==> src/rtl/reset_mode_pkg.sv <==
// Shared types for the reset-mode command path.
// Command encodings, sequencer states and the mode-to-domain mask map.
package reset_mode_pkg;

    typedef enum logic [1:0] {
        DEFAULT     = 2'd0,
        NON_DEFAULT = 2'd1,
        DEFAULT0    = 2'd2,
        DEFAULT1    = 2'd3
    } reset_mode_e;

    typedef enum logic [1:0] {
        IDLE  = 2'd0,
        HOLD  = 2'd1,
        STAGE = 2'd2,
        DONE  = 2'd3
    } seq_state_e;

    // Bit 0 selects domain 0, bit 1 selects domain 1.
    function automatic logic [1:0] mode_to_mask(input reset_mode_e m);
        logic [1:0] r;
        r = 2'b00;
        unique case (m)
            DEFAULT:     r = 2'b11;
            DEFAULT0:    r = 2'b01;
            DEFAULT1:    r = 2'b10;
            NON_DEFAULT: r = 2'b00;
        endcase
        return r;
    endfunction

endpackage

==> src/rtl/reset_mode_sequencer.sv <==
// Accepts a reset-mode command and drives a staged assert/release
// sequence onto two downstream reset domains.
module reset_mode_sequencer
    import reset_mode_pkg::*;
#(
    parameter int HOLD_CYCLES = 8,
    parameter int STAGE_GAP   = 4
) (
    input  logic       clock,
    input  logic       reset,
    input  logic       mode_valid,
    input  logic [1:0] mode,
    output logic       mode_ready,
    output logic [1:0] rst_dom,
    output logic       busy,
    output logic       done
);

    localparam int MAXC  = (HOLD_CYCLES > STAGE_GAP) ? HOLD_CYCLES : STAGE_GAP;
    localparam int CNT_W = $clog2(MAXC + 1);

    localparam logic [CNT_W-1:0] HOLD_LAST = CNT_W'(HOLD_CYCLES - 1);
    localparam logic [CNT_W-1:0] GAP_LAST  = CNT_W'(STAGE_GAP - 1);

    seq_state_e       state, state_n;
    logic [1:0]       mask, mask_n;
    logic [CNT_W-1:0] cnt, cnt_n;
    logic [1:0]       dom_n;

    assign mode_ready = (state == IDLE);

    always_comb begin
        state_n = state;
        mask_n  = mask;
        cnt_n   = cnt + CNT_W'(1);
        unique case (state)
            IDLE: begin
                cnt_n = '0;
                if (mode_valid) begin
                    mask_n  = mode_to_mask(reset_mode_e'(mode));
                    state_n = (mask_n != 2'b00) ? HOLD : DONE;
                end
            end
            HOLD: begin
                if (cnt == HOLD_LAST) begin
                    cnt_n   = '0;
                    state_n = (mask == 2'b11) ? STAGE : DONE;
                end
            end
            STAGE: begin
                if (cnt == GAP_LAST) begin
                    cnt_n   = '0;
                    state_n = DONE;
                end
            end
            DONE: begin
                cnt_n   = '0;
                state_n = IDLE;
            end
        endcase
    end

    // Outputs are registered from the next state so they line up with it.
    always_comb begin
        dom_n = 2'b00;
        unique case (1'b1)
            (state_n == HOLD):  dom_n = mask_n;
            (state_n == STAGE): dom_n = 2'b10;
            default:            dom_n = 2'b00;
        endcase
    end

    always_ff @(posedge clock) begin
        if (reset) begin
            state   <= HOLD;
            mask    <= 2'b11;
            cnt     <= '0;
            rst_dom <= 2'b11;
            busy    <= 1'b1;
            done    <= 1'b0;
        end else begin
            state   <= state_n;
            mask    <= mask_n;
            cnt     <= cnt_n;
            rst_dom <= dom_n;
            busy    <= (state_n != IDLE);
            done    <= (state_n == DONE);
        end
    end

endmodule

==> config.mk <==
export PLATFORM = asap7
export DESIGN_NAME = reset_mode_sequencer
export DESIGN_NICKNAME = d
export VERILOG_FILES = /design/src/rtl/reset_mode_pkg.sv /design/src/rtl/reset_mode_sequencer.sv
export SDC_FILE = /design/constraint.sdc
export NUM_CORES = 1
export LEC_CHECK = 0
export BUFFER_PORTS_ARGS = -buffer_cell BUFx3_ASAP7_75t_R
export CAP_MARGIN = 15
export CORE_MARGIN = 1
export CORE_UTILIZATION = 54
export CORNER = BC
export CTS_CLUSTER_SIZE = 8
export DETAILED_ROUTE_END_ITERATION = 10
export GPL_ROUTABILITY_DRIVEN = 0
export PLACE_DENSITY = 0.77
export REMOVE_ABC_BUFFERS = 1
export SLEW_MARGIN = 20
export SYNTH_ARGS = -nofsm -noshare
export SYNTH_HDL_FRONTEND = slang
export SYNTH_SLANG_ARGS = --single-unit
==> constraint.sdc <==
# times in ps, capacitances in fF
create_clock -name clock -period 260 [get_ports clock]
set_clock_uncertainty 20 [all_clocks]
set_input_delay 13 -clock clock [delete_from_list [all_inputs] [get_ports clock]]
set_output_delay 13 -clock clock [all_outputs]
set_load 5 [all_outputs]
Word level (Yosys, flattened, before mapping)
Cells that the tools add are included.
{"block": "word_totals", "out_inout_bits": 5, "word_cells": 39, "in_bits": 5, "regBits": 12}
{"block": "classes", "eq_ne": 12, "add_sub_neg": 1, "n_mux": 15, "n_reduce_logical": 5}
{"operator": "$mux 2", "count": 8}
{"operator": "$pmux 2 s4", "count": 2}
{"operator": "$eq 2x2->1 const B", "count": 7}
{"operator": "$pmux 4 s3", "count": 1}
{"operator": "$mux 4", "count": 2}
{"operator": "$eq 2x1->1 const B", "count": 3}
{"operator": "$add 4x1->4 const B", "count": 1}
{"operator": "$eq 4x2->1 const B", "count": 1}
{"operator": "$eq 4x3->1 const B", "count": 1}
{"operator": "$logic_not 2->1", "count": 2}
{"operator": "$pmux 2 s2", "count": 1}
{"operator": "$reduce_bool 2->1", "count": 2}
{"operator": "$reduce_or 2->1", "count": 1}
{"operator": "$mux 1", "count": 1}

Depth between registers and ports, before layout
Gate-level depths: netlist of run 1.
{"block": "logic_depth", "word_depth": 10, "ltp_mapped": 6, "mapped_depth_nobuf": 5}

Least setup slack after synthesis of run 1
No wires, ideal clock.
{"block": "synth_timing", "path_type": "reg2reg", "start": "register state[0]", "end": "register rst_dom[1]", "path_stages_with_launch": 7, "setup_slack_ps": 73.8, "required_time_ps": 232.9, "arrival_ps": 159.2, "period_less_slack_ps": 186.2, "cell_sequence": "DFFHQNx1 BUFx6f NAND2x2 OR5x1 OA211x2 AO21x1 AO21x2"}
{"block": "synth_via", "elab_chain_len": 4, "elab_cells_between_ends": 12}
{"item": "start: declaration", "line": "reset_mode_sequencer.sv:25", "text": "seq_state_e state, state_n;"}
{"item": "start signal: assignment", "line": "reset_mode_sequencer.sv:82", "text": "state <= state_n;"}
{"item": "$eq 2x2->1 (tied with other cells)", "line": "reset_mode_sequencer.sv:36", "text": "unique case (state)"}
{"item": "$pmux 2 s4", "line": "reset_mode_sequencer.sv:36"}
{"item": "$eq 2x2->1 / $eq 2x1->1 (equally long branches)", "line": "reset_mode_sequencer.sv:68, reset_mode_sequencer.sv:67"}
{"item": "$pmux 2 s2 *", "line": "reset_mode_sequencer.sv:66", "text": "unique case (1'b1)"}
{"item": "end signal: assignment", "line": "reset_mode_sequencer.sv:85", "text": "rst_dom <= dom_n;"}
{"item": "end: declaration", "line": "reset_mode_sequencer.sv:14", "text": "output logic [1:0] rst_dom,"}
Every way passes the cells marked *; elsewhere a longest branch is shown, timed or not.
A chain may end at the register's enable or synchronous reset.

Final worst setup path of run 1
{"block": "layout_timing", "start": "register state[0]", "end": "register rst_dom[0]"}
The elaborated chain is that of the path after synthesis.

==> metrics.txt, run 1 <==
# TYPE chip_impl_metric gauge
chip_impl_info{name="critical_path.startpoint",value="state[0]"} 1
chip_impl_metric{name="max_slew.worst_pin.slew",unit="ps"} 49.4
chip_impl_metric{name="drc",unit=""} 0
chip_impl_metric{name="vdd_drop_max",unit="uV"} 3960
chip_impl_metric{name="die_width",unit="um"} 6.03
chip_impl_info{name="synth_area_leaders",value="DFFHQNx1 (40%), NOR2x1 (8.0%), AND2x2 (6.0%)"} 1
chip_impl_metric{name="pwr_density_cell",unit="mW/mm^2"} 13000
chip_impl_metric{name="achievable-frequency",unit="MHz"} 5020
chip_impl_metric{name="number_of_buffers_added_by_the_clock_tree_synthesis_step",unit=""} 3
chip_impl_metric{name="final-hold-violation-count",unit=""} 0
chip_impl_metric{name="final_period_demand_of_the_worst_path",unit="ps"} 199
chip_impl_metric{name="cts_setup_buffers",unit=""} 0
chip_impl_info{name="synth_top_area_cell",value="DFFHQNx1"} 1
chip_impl_metric{name="drv_slew",unit=""} 0
chip_impl_info{name="critical_path.endpoint_type",value="register"} 1
chip_impl_info{name="clock-root-buffer",value="BUFx2"} 1
chip_impl_info{name="post-synth-top-count-cell",value="DFFHQNx1"} 1
chip_impl_metric{name="cts.path.max_buffers",unit=""} 2
chip_impl_metric{name="grt_pass1_wl",unit="um"} 239
chip_impl_metric{name="slew_headroom",unit=""} 0.846
chip_impl_metric{name="synthArstFlopShare",unit=""} 0
chip_impl_info{name="critical_path.slowest_cell",value="DFFHQNx1"} 1
chip_impl_metric{name="wl",unit="um"} 134
chip_impl_metric{name="nNetsFinal",unit=""} 94
chip_impl_metric{name="drt-initial-drc-count",unit=""} 3
chip_impl_metric{name="io-pin-count",unit=""} 10
chip_impl_metric{name="die-area",unit="um^2"} 36.3
chip_impl_metric{name="share_seq_of_total_power",unit=""} 0.530
chip_impl_metric{name="clkTransAtPathRegs",unit="ps"} 17
chip_impl_metric{name="internal_power",unit="uW"} 107
chip_impl_metric{name="multi_input_area",unit="um^2"} 4.61
chip_impl_metric{name="grt_overflow",unit=""} 0
chip_impl_info{name="worst_reg2reg_startpoint",value="state[0]"} 1
chip_impl_metric{name="worst-endpoint-required",unit="ps"} 265
chip_impl_info{name="rr_endpoint",value="rst_dom[0]"} 1
chip_impl_metric{name="drt-wirelength-per-cell",unit="um"} 1.16
chip_impl_info{name="path_delay_family",value="flip-flops"} 1
chip_impl_metric{name="clock_tree.htree_level_count",unit=""} 1
chip_impl_metric{name="fin_crit_sh",unit=""} 0.766
chip_impl_info{name="crit_chain",value="NAND2x2 -> OR5x1 -> OA211x2 -> NOR2x1 -> AO21x1 -> BUFx2"} 1
chip_impl_metric{name="detailed_routing_iteration_count_for_the_pre_antenna_repair_pass",unit=""} 2
chip_impl_metric{name="via_count",unit=""} 604
chip_impl_metric{name="postSynthRegisterBits",unit=""} 12
chip_impl_metric{name="grt_max_degree",unit=""} 8
chip_impl_metric{name="power.clock.fraction",unit=""} 0.348
chip_impl_metric{name="antenna-diode-count",unit=""} 0
chip_impl_metric{name="synth_cell_types",unit=""} 22
chip_impl_metric{name="synth_largest_type_area_fraction",unit=""} 0.399
chip_impl_metric{name="timing.hold.ws",unit="ps"} 6.95
chip_impl_metric{name="clkLatencyLatePin",unit="ps"} 31
chip_impl_info{name="dominantRegCellSynth",value="DFFHQNx1"} 1
chip_impl_metric{name="layout-area-overhead-vs-synth",unit="%"} 25.5
chip_impl_metric{name="yosys_warnings",unit=""} 1
chip_impl_metric{name="r2r_setup_slack",unit="ps"} 61
chip_impl_metric{name="arrival",unit="ps"} 204
chip_impl_info{name="run_status",value="completed"} 1
chip_impl_metric{name="cts.sinks",unit=""} 12
chip_impl_metric{name="grtUsageTotal",unit=""} 0.0530
chip_impl_metric{name="syn_avg_cell_area",unit="um^2"} 0.125
chip_impl_metric{name="syn_area",unit="um^2"} 8.76
chip_impl_info{name="holdPathEnd",value="done"} 1
chip_impl_metric{name="first_global_vias",unit=""} 618
chip_impl_metric{name="initial_core_util",unit=""} 0.580
chip_impl_metric{name="worst_hold_path.num_cells",unit=""} 5
chip_impl_metric{name="io_buffer_count",unit=""} 9
chip_impl_metric{name="fin_tns_setup",unit="ps"} 0
chip_impl_metric{name="synth_seq_area_share",unit=""} 0.399
chip_impl_metric{name="syn-instance-count",unit=""} 70
chip_impl_metric{name="power.switching_fraction",unit=""} 0.253
chip_impl_metric{name="route.antenna.remaining_nets",unit=""} 0
chip_impl_info{name="grt_setup_unrepaired",value="false"} 1
chip_impl_metric{name="nFillCells",unit=""} 78
chip_impl_metric{name="rr_worst_depth",unit=""} 6
chip_impl_metric{name="part_of_the_total_power_dissipated_in_combinational_logic",unit=""} 0.122
chip_impl_metric{name="drive_above_1_share",unit=""} 0.466
chip_impl_info{name="worst_hold_startpoint",value="mode_valid"} 1
chip_impl_info{name="worstSetupStartpointType",value="register"} 1
chip_impl_info{name="yosys-top-cells-count",value="DFFHQNx1 (12), INVx1 (10), NOR2x1 (8)"} 1
chip_impl_info{name="tritoncts",value="built"} 1
chip_impl_metric{name="worst-path-buf-inv",unit=""} 1
chip_impl_metric{name="fp.coreArea",unit="um^2"} 15.1
chip_impl_metric{name="worst-path-max-fanout",unit=""} 7
chip_impl_metric{name="max-cap-violations",unit=""} 0
chip_impl_info{name="holdCritPathClass",value="in -> reg"} 1
chip_impl_metric{name="number_of_rows_in_the_core_area",unit=""} 14
chip_impl_metric{name="fp.dieH",unit="um"} 6.03
chip_impl_metric{name="total_leakage_power",unit="uW"} 0.00750
chip_impl_info{name="worstSetupPathType",value="reg -> reg"} 1
chip_impl_metric{name="seq_area",unit="um^2"} 3.50
chip_impl_metric{name="finalSetupViolCount",unit=""} 0
chip_impl_metric{name="via_per_inst",unit=""} 5.21
chip_impl_metric{name="dp_hpwl",unit="um"} 101
chip_impl_metric{name="critical_path.max_stage_delay",unit="ps"} 58
chip_impl_metric{name="switching_power",unit="uW"} 36.3
[cell type report]
type | count | share of cell area
multi-input combinational | 46 | 0.419
sequential | 12 | 0.318
timing repair buffer | 16 | 0.118
tap | 28 | 0.0743
inverter | 10 | 0.0398
clock buffer | 4 | 0.0305
[flip-flops by register name (all words and copies together), names as in the netlist]
name / count
busy: 1
cnt: 4
done: 1
mask: 2
rst_dom: 2
state: 2
[repair_timing]
item,CTS,global route
endpoints found under the hold margin,12,0
gates resized for setup,0,0
setup endpoints to repair,0,0
hold buffers,7,0
[worst max-delay path by stage]
stage / end / slack [ps] / cells past startpoint
2_1_floorplan: rst_dom[1] / 69 / 5
3_3_place_gp: rst_dom[1] / 69 / 5
3_5_place_dp: rst_dom[1] / 67 / 5
4_1_cts: rst_dom[0] / 61 / 6
5_1_grt: rst_dom[0] / 56 / 6
6_report: rst_dom[0] / 61 / 6
[worst register-to-register path: stages (launching register included)]
cell and delay [ps]:
DFFHQNx1 58, NAND2x2 10, OR5x1 35, OA211x2 33
NOR2x1 12, AO21x1 14, BUFx2 12
[stage by stage]
stage / setup WS, ps / instances / cell area [um^2] / utilization / power (uW)
after floorplan: 69.3 / 68 / 8.54 / - / 89.3
after global placement: 68.8 / 105 / 10.1 / 0.672 / 93.6
after detailed placement: 67.1 / 105 / 10.1 / 0.672 / 93.8
after CTS: 61.3 / 116 / 11.0 / 0.728 / 143
after global routing: 55.6 / 116 / 11.0 / 0.728 / 146
final: 60.8 / 116 / 11.0 / 0.728 / 143
[power by group through the flow]
stage | registers (uW) | clock network, uW | logic [uW]
2_1_floorplan | 78.3 | 0 | 11.0
3_3_place_gp | 78.6 | 0 | 15.1
3_5_place_dp | 78.5 | 0 | 15.3
4_1_cts | 76.0 | 49.9 | 17.4
5_1_grt | 76.1 | 52.0 | 18.1
6_report | 75.9 | 49.9 | 17.4
[cells by family (layout without fill, tap and decap cells)]
group | count (synthesis) | after routing | synth area share
buffers and inverters | 12 | 30 | 0.0749
AO/OA/AOI/OAI | 11 | 11 | 0.125
flip-flops | 12 | 12 | 0.399
XOR/XNOR | 2 | 2 | 0.0366
AND/OR/NAND/NOR | 33 | 33 | 0.364
[per-layer routing]
metal  wire length [um]  track usage
M5                    9       0.0319
M3                   62        0.103
M6                    0            0
M7                    0            0
M2                   48        0.100
M4                   14       0.0251
[layout by cell type, fill, tap and decap left out]
| cell | n |
|---|---|
| BUFx4f | 1 |
| NAND2x2 | 2 |
| NOR3x1 | 1 |
| OR2x2 | 3 |
| AO21x1 | 4 |
| AND4x2 | 1 |
| NAND2x1 | 5 |
| AND2x2 | 6 |
| NOR2x1 | 8 |
| BUFx3 | 9 |
| OR3x2 | 1 |
| DFFHQNx1 | 12 |
| OA21x2 | 4 |
| AND3x1 | 2 |
| OA211x2 | 1 |
| OR3x1 | 1 |
| OR5x1 | 2 |
| INVx1 | 10 |
| AOI21x1 | 1 |
| AND4x1 | 1 |
| AO21x2 | 1 |
| BUFx2 | 10 |
| XNOR2x2 | 2 |
(Power assumes the default switching activity.)
==> run 2, diff against run 1 <==
- CORE_UTILIZATION: 54 -> 49
- PLACE_DENSITY: 0.77 -> 0.74
- clock period: 260 -> 160 ps (I/O delays scaled with it)
==> run 2 against run 1 <==
Worst hold slack got worse by 2.7 ps. Sequential share of layout area is 3.5 points lower. Critical path depth shrank 1. Cell count rose by 13%. The flow now finishes with violations (negative setup slack). Highest routed layer unchanged. Sequential power is 61% higher. Critical endpoint is now rst_dom[1]. Count of clock-buffer cells in the layout is the same. Flip-flop and latch count stayed put. Die area up 6.7%. Global-route usage up 0.18 points.
==> metrics.txt, run 2 (synthesized netlist as in run 1, its figures left out) <==
# TYPE chip_impl_metric gauge
chip_impl_info{name="route.top_layer_used",value="M5"} 1
chip_impl_metric{name="max-cap-violations",unit=""} 0
chip_impl_metric{name="die_width",unit="um"} 6.23
chip_impl_metric{name="power.clock.fraction",unit=""} 0.337
chip_impl_info{name="leading_cell_type_in_the_layout_fill_and_taps_excluded",value="BUFx3"} 1
chip_impl_info{name="tritoncts",value="built"} 1
chip_impl_metric{name="cts.path.max_buffers",unit=""} 2
chip_impl_metric{name="drv_slew",unit=""} 0
chip_impl_metric{name="vdd_drop_max",unit="uV"} 6350
chip_impl_info{name="worstSetupPathType",value="reg -> reg"} 1
chip_impl_info{name="worstSetupStartpointType",value="register"} 1
chip_impl_metric{name="final-instance-count-excl-fill",unit=""} 131
chip_impl_info{name="grt_setup_unrepaired",value="true"} 1
chip_impl_metric{name="nNetsFinal",unit=""} 107
chip_impl_info{name="clock-root-buffer",value="BUFx2"} 1
chip_impl_info{name="regMostFlops",value="cnt"} 1
chip_impl_metric{name="clkLatencyLatePin",unit="ps"} 31
chip_impl_metric{name="nFillCells",unit=""} 88
chip_impl_metric{name="drt-initial-drc-count",unit=""} 15
chip_impl_info{name="holdCritPathClass",value="in -> reg"} 1
chip_impl_metric{name="detail_route.wirelength.m2",unit="um"} 60
chip_impl_metric{name="internal_power",unit="uW"} 179
chip_impl_metric{name="io-pin-count",unit=""} 10
chip_impl_metric{name="dp_worst_setup_slack",unit="ps"} -28.1
chip_impl_info{name="critical_path.endpoint_type",value="register"} 1
chip_impl_metric{name="largest_reg_flops",unit=""} 4
chip_impl_metric{name="drive_above_1_share",unit=""} 0.584
chip_impl_metric{name="antenna-diode-count",unit=""} 0
chip_impl_info{name="run_status",value="finished, violations left"} 1
chip_impl_metric{name="arrival",unit="ps"} 191
chip_impl_metric{name="clkTransAtPathRegs",unit="ps"} 18
chip_impl_metric{name="slew_headroom",unit=""} 0.899
chip_impl_metric{name="grt_max_degree",unit=""} 8
chip_impl_metric{name="wl_m3",unit="um"} 68
chip_impl_metric{name="wl",unit="um"} 148
chip_impl_metric{name="dpl.cell_count",unit=""} 117
chip_impl_metric{name="via_count",unit=""} 682
chip_impl_metric{name="part_of_the_total_power_dissipated_in_combinational_logic",unit=""} 0.151
chip_impl_metric{name="fp.dieH",unit="um"} 6.23
chip_impl_metric{name="power.switching_fraction",unit=""} 0.250
chip_impl_metric{name="dr_wl_m4",unit="um"} 13
chip_impl_metric{name="grtUsageTotal",unit=""} 0.0548
chip_impl_metric{name="number_of_buffers_added_by_the_clock_tree_synthesis_step",unit=""} 3
chip_impl_metric{name="first_global_vias",unit=""} 656
chip_impl_metric{name="share_seq_of_total_power",unit=""} 0.512
chip_impl_metric{name="final-hold-violation-count",unit=""} 0
chip_impl_metric{name="route.antenna.remaining_nets",unit=""} 0
chip_impl_metric{name="final_critical_path_setup_slack",unit="ps"} -22.3
chip_impl_metric{name="worst-endpoint-required",unit="ps"} 169
chip_impl_metric{name="fin_tns_setup",unit="ps"} -97.8
chip_impl_info{name="violations",value="negative setup slack"} 1
chip_impl_metric{name="max_slew.worst_pin.slew",unit="ps"} 32.3
chip_impl_metric{name="achievable-frequency",unit="MHz"} 5480
chip_impl_metric{name="drc",unit=""} 0
chip_impl_metric{name="die-area",unit="um^2"} 38.8
chip_impl_metric{name="final_period_demand_of_the_worst_path",unit="ps"} 182
chip_impl_metric{name="pwr_density_cell",unit="mW/mm^2"} 19000
chip_impl_metric{name="finalSetupViolCount",unit=""} 8
chip_impl_metric{name="dpl_cell_area",unit="um^2"} 11.1
chip_impl_metric{name="layout-area-overhead-vs-synth",unit="%"} 42.8
chip_impl_metric{name="dp_hpwl",unit="um"} 107
chip_impl_metric{name="detailed_routing_iteration_count_for_the_pre_antenna_repair_pass",unit=""} 2
chip_impl_metric{name="worst-path-max-fanout",unit=""} 4
chip_impl_metric{name="fin_area",unit="um^2"} 12.5
chip_impl_metric{name="io_buffer_count",unit=""} 9
chip_impl_metric{name="grt_overflow",unit=""} 0
chip_impl_metric{name="fin_crit_sh",unit=""} 1.14
chip_impl_metric{name="timing.hold.ws",unit="ps"} 4.27
chip_impl_info{name="final_cell_mix",value="BUFx3 (21), INVx1 (10), DFFHQNx1 (9), BUFx2 (9), NOR2x1 (8)"} 1
chip_impl_metric{name="drt-wirelength-per-cell",unit="um"} 1.13
chip_impl_metric{name="switching_power",unit="uW"} 59.6
chip_impl_metric{name="initial_core_util",unit=""} 0.520
chip_impl_metric{name="grt_pass1_wl",unit="um"} 252
chip_impl_metric{name="fp.coreArea",unit="um^2"} 16.8
chip_impl_metric{name="via_per_inst",unit=""} 5.21
chip_impl_metric{name="total_leakage_power",unit="uW"} 0.00958
chip_impl_metric{name="number_of_rows_in_the_core_area",unit=""} 15
chip_impl_metric{name="cts.sinks",unit=""} 12
chip_impl_metric{name="clock_tree.htree_level_count",unit=""} 1
## run 2: changes by cell type in the layout (fill, tap and decap cells not counted), sizes merged
cell	delta
BUF	+13
## run 2: final timing paths
| kind | startpoint | to | slack [ps] | cells past startpoint |
|---|---|---|---|---|
| worst max-delay path | cnt[2] | rst_dom[1] | -22 | 5 |
| worst min-delay path | mode[1] | mask[1] | 4 | 4 |
| worst max register to register | cnt[2] | rst_dom[1] | -22 | 5 |
| worst min register to register | mask[1] | mask[1] | 39 | 2 |
## run 2: layout make-up
cell class | count | area, um^2 | area share
Clock buffer | 4 | 0.335 | 0.0268
Inverter | 10 | 0.437 | 0.0350
Multi-Input combinational cell | 46 | 4.75 | 0.380
Sequential cell | 12 | 3.54 | 0.283
Tap cell | 30 | 0.875 | 0.0699
Timing Repair Buffer | 29 | 2.57 | 0.205
## run 2: what timing repair did
action / CTS / global route
pin swaps: 4 / 2
setup endpoints to repair: 7 / 9
setup buffers: 4 / 0
hold buffers: 6 / 0
gates resized for setup: 8 / 1
endpoints found under the hold margin: 12 / 0
## run 2: power by group through the flow
stage | Clock, uW | Combinational (uW) | Sequential, uW
after global placement | 0 | 31.2 | 126
after floorplan | 0 | 17.9 | 127
final | 80.3 | 35.9 | 122
after global routing | 86.1 | 37.2 | 122
after detailed placement | 0 | 31.3 | 126
after CTS | 81.2 | 35.7 | 122
## run 2: through the flow
step           utilization  total power (uW)
4_1_cts              0.739               239
5_1_grt              0.743               245
2_1_floorplan            -               145
3_3_place_gp         0.658               157
6_report             0.743               238
3_5_place_dp         0.658               157
## run 2: worst max-delay path, cell delays in order, from the launching register on
cell      delay (ps)
DFFHQNx1          49
INVx1              8
OR5x1             34
OA211x2           33
AO21x1            18
AO21x2            17
## run 2: routing by layer
metal | track usage | vias up
M1 | - | 286
M2 | 0.108 | 363
M3 | 0.106 | 25
M4 | 0.0255 | 8
M5 | 0.0297 | 0
M6 | 0 | 0
M7 | 0 | -
==> run 3, diff against run 2 <==
- PLACE_DENSITY: 0.74 -> 0.73
- TNS_END_PERCENT: not set -> 50
==> run 3 against run 2 <==
The flow still finishes with violations (negative setup slack). Combinational power rose by 5%. Maximum frequency rose by 1.5%. Final area rose by 2.8%. First-iteration DRC count fell by 60%. Non-clock buffer count rose by 1. Count of clock-buffer cells in the layout did not move. Sequential share of layout area fell by 1.0 points. Total power rose by 0.68%. Worst setup slack improved by 2.6 ps. Routed wire length rose by 16%. Critical path type unchanged. Largest power group unchanged.
==> metrics.txt, run 3 (synthesized netlist as in run 1, its figures left out) <==
# TYPE chip_impl_metric gauge
chip_impl_info{name="run_status",value="finished, violations left"} 1
chip_impl_info{name="violations",value="negative setup slack"} 1
chip_impl_metric{name="io_buffer_count",unit=""} 9
chip_impl_metric{name="worst_hold_path.num_cells",unit=""} 4
chip_impl_metric{name="initial_core_util",unit=""} 0.520
chip_impl_metric{name="antenna-diode-count",unit=""} 0
chip_impl_metric{name="number_of_rows_in_the_core_area",unit=""} 15
chip_impl_metric{name="grt_overflow",unit=""} 0
chip_impl_metric{name="share_seq_of_total_power",unit=""} 0.509
chip_impl_metric{name="drc",unit=""} 0
chip_impl_metric{name="worst-path-max-fanout",unit=""} 4
chip_impl_metric{name="die_width",unit="um"} 6.23
chip_impl_metric{name="first_global_vias",unit=""} 684
chip_impl_info{name="tritoncts",value="built"} 1
chip_impl_metric{name="fin_tns_setup",unit="ps"} -107
chip_impl_metric{name="pwr_density_cell",unit="mW/mm^2"} 18600
chip_impl_info{name="critical_path.startpoint",value="cnt[2]"} 1
chip_impl_metric{name="via_per_inst",unit=""} 5.19
chip_impl_info{name="worstSetupStartpointType",value="register"} 1
chip_impl_metric{name="clock_tree.htree_level_count",unit=""} 1
chip_impl_metric{name="via_count",unit=""} 685
chip_impl_metric{name="finalSetupViolCount",unit=""} 10
chip_impl_metric{name="final-instance-count-excl-fill",unit=""} 132
chip_impl_metric{name="layout.core_utilization",unit=""} 0.764
chip_impl_metric{name="io-pin-count",unit=""} 10
chip_impl_metric{name="drive_above_1_share",unit=""} 0.578
chip_impl_metric{name="r2r_setup_slack",unit="ps"} -20
chip_impl_metric{name="grt_max_degree",unit=""} 8
chip_impl_metric{name="wl",unit="um"} 172
chip_impl_info{name="worst_hold_startpoint",value="mode[1]"} 1
chip_impl_metric{name="layout-area-overhead-vs-synth",unit="%"} 46.7
chip_impl_metric{name="number_of_buffers_added_by_the_clock_tree_synthesis_step",unit=""} 3
chip_impl_metric{name="slew_headroom",unit=""} 0.866
chip_impl_metric{name="fin_crit_sh",unit=""} 1.12
chip_impl_metric{name="nFillCells",unit=""} 83
chip_impl_metric{name="detailed_routing_iteration_count_for_the_pre_antenna_repair_pass",unit=""} 2
chip_impl_metric{name="dp_hpwl",unit="um"} 118
chip_impl_metric{name="worst-endpoint-required",unit="ps"} 169
chip_impl_metric{name="grtUsagem2",unit=""} 0.106
chip_impl_metric{name="drv_slew",unit=""} 0
chip_impl_metric{name="arrival",unit="ps"} 189
chip_impl_metric{name="fp.dieH",unit="um"} 6.23
chip_impl_info{name="regMostFlops",value="cnt"} 1
chip_impl_metric{name="clkTransAtPathRegs",unit="ps"} 18
chip_impl_metric{name="cts.path.max_buffers",unit=""} 2
chip_impl_metric{name="max-cap-violations",unit=""} 0
chip_impl_metric{name="dpl.cell_count",unit=""} 117
chip_impl_info{name="grt_setup_unrepaired",value="true"} 1
chip_impl_metric{name="clkLatencyLatePin",unit="ps"} 30
chip_impl_info{name="gr-max-usage-layer",value="M3"} 1
chip_impl_metric{name="achievable-frequency",unit="MHz"} 5560
chip_impl_metric{name="internal_power",unit="uW"} 179
chip_impl_metric{name="rr_worst_depth",unit=""} 5
chip_impl_metric{name="grtUsageTotal",unit=""} 0.0609
chip_impl_info{name="worstSetupPathType",value="reg -> reg"} 1
chip_impl_metric{name="grt_pass1_wl",unit="um"} 269
chip_impl_metric{name="power.clock.fraction",unit=""} 0.334
chip_impl_metric{name="nNetsFinal",unit=""} 108
chip_impl_info{name="holdCritPathClass",value="in -> reg"} 1
chip_impl_metric{name="globalRoutem3Util",unit=""} 0.137
chip_impl_info{name="final_cell_mix",value="BUFx3 (21), DFFHQNx1 (11), INVx1 (9), BUFx2 (9), NOR2x1 (8)"} 1
chip_impl_metric{name="final_period_demand_of_the_worst_path",unit="ps"} 180
chip_impl_metric{name="dp_worst_setup_slack",unit="ps"} -25.1
chip_impl_metric{name="power",unit="uW"} 240
chip_impl_metric{name="total_leakage_power",unit="uW"} 0.0101
chip_impl_metric{name="part_of_the_total_power_dissipated_in_combinational_logic",unit=""} 0.157
chip_impl_metric{name="largest_reg_flops",unit=""} 4
chip_impl_info{name="crit_chain",value="INVx1 -> OR5x1 -> OA211x2 -> AO21x1 -> AO21x2"} 1
chip_impl_metric{name="drt-initial-drc-count",unit=""} 6
chip_impl_info{name="clock-root-buffer",value="BUFx2"} 1
chip_impl_metric{name="max_slew.worst_pin.slew",unit="ps"} 42.7
chip_impl_metric{name="cts.sinks",unit=""} 12
chip_impl_info{name="endpoint",value="rst_dom[1]"} 1
chip_impl_info{name="worst_reg2reg_startpoint",value="cnt[2]"} 1
chip_impl_metric{name="final-hold-violation-count",unit=""} 0
chip_impl_info{name="leading_cell_type_in_the_layout_fill_and_taps_excluded",value="BUFx3"} 1
chip_impl_info{name="rr_endpoint",value="rst_dom[1]"} 1
chip_impl_metric{name="switching_power",unit="uW"} 60.8
chip_impl_info{name="critical_path.endpoint_type",value="register"} 1
chip_impl_metric{name="fp.coreArea",unit="um^2"} 16.8
chip_impl_info{name="critical_path.slowest_cell",value="DFFHQNx2"} 1
chip_impl_metric{name="critical_path.max_stage_delay",unit="ps"} 48
chip_impl_metric{name="die-area",unit="um^2"} 38.8
chip_impl_metric{name="route.antenna.remaining_nets",unit=""} 0
chip_impl_metric{name="drt-wirelength-per-cell",unit="um"} 1.30
chip_impl_metric{name="final_critical_path_setup_slack",unit="ps"} -19.7
chip_impl_metric{name="power.switching_fraction",unit=""} 0.253
chip_impl_metric{name="groute.layer.m4.usage",unit=""} 0.0267
chip_impl_metric{name="vdd_drop_max",unit="uV"} 6460
## run 3: cell count changes in the layout (fill, tap and decap cells not counted)
cell      delta
AND2x2       -3
AND2x4       +3
DFFHQNx1     +2
DFFHQNx2     -2
AND3x1       +1
AND3x2       -1
BUFx6f       +1
INVx1        -1
INVx2        +1
NAND2x1      -1
NAND2x2      +1
## run 3: metal layers
metal  share of wire  vias up  wire length, um
M3              0.56       32               97
M6                 0        0                0
M2              0.33      356               56
M1                 -      288                -
M5             0.023        0                4
M7                 0        -                0
M4             0.087        9               15
## run 3: stage by stage
step / hold slack (ps) / area, um^2
after floorplan: -10.0 / 8.54
after global placement: 5.86 / 11.1
after detailed placement: 5.75 / 11.1
after CTS: 1.32 / 12.5
after global routing: 4.70 / 12.9
final: 4.82 / 12.9
## run 3: repair_timing
| action | in CTS | in global routing |
|---|---|---|
| hold endpoints to repair | 12 | 0 |
| gates resized for setup | 9 | 4 |
| hold buffers | 6 | 0 |
| setup buffers | 3 | 2 |
| endpoints found under the setup margin | 11 | 12 |
| pin swaps | 8 | 6 |
## run 3: critical path, delay by kind of cell, from the launching register on
kind | cells | cell delay (ps)
AO/OA/AOI/OAI | 3 | 69
buffers and inverters | 1 | 7
flip-flops | 1 | 48
AND/OR/NAND/NOR | 1 | 34
## run 3: layout make-up
type                    instances  area (um^2)  area share
repair buffers                 30         2.71       0.211
flip-flops and latches         12         3.51       0.273
multi-input cells              46         4.97       0.387
well taps                      30        0.875      0.0680
inverters                      10        0.452      0.0351
clock buffers                   4        0.335      0.0261
## run 3: power groups by stage
stage                     Clock, uW  Combinational [uW]  Sequential (uW)
final                          80.2                37.6              122
after floorplan                   0                17.9              127
after CTS                      80.6                36.4              122
after detailed placement          0                30.8              126
after global routing           84.3                38.9              122
after global placement            0                30.2              126
## run 3: how the worst min path moves through the flow
stage                             to  slack [ps]
after floorplan           rst_dom[0]         -10
after global placement    rst_dom[0]           6
after detailed placement  rst_dom[0]           6
after CTS                 rst_dom[0]           1
after global routing         mask[1]           5
final                        mask[1]           5
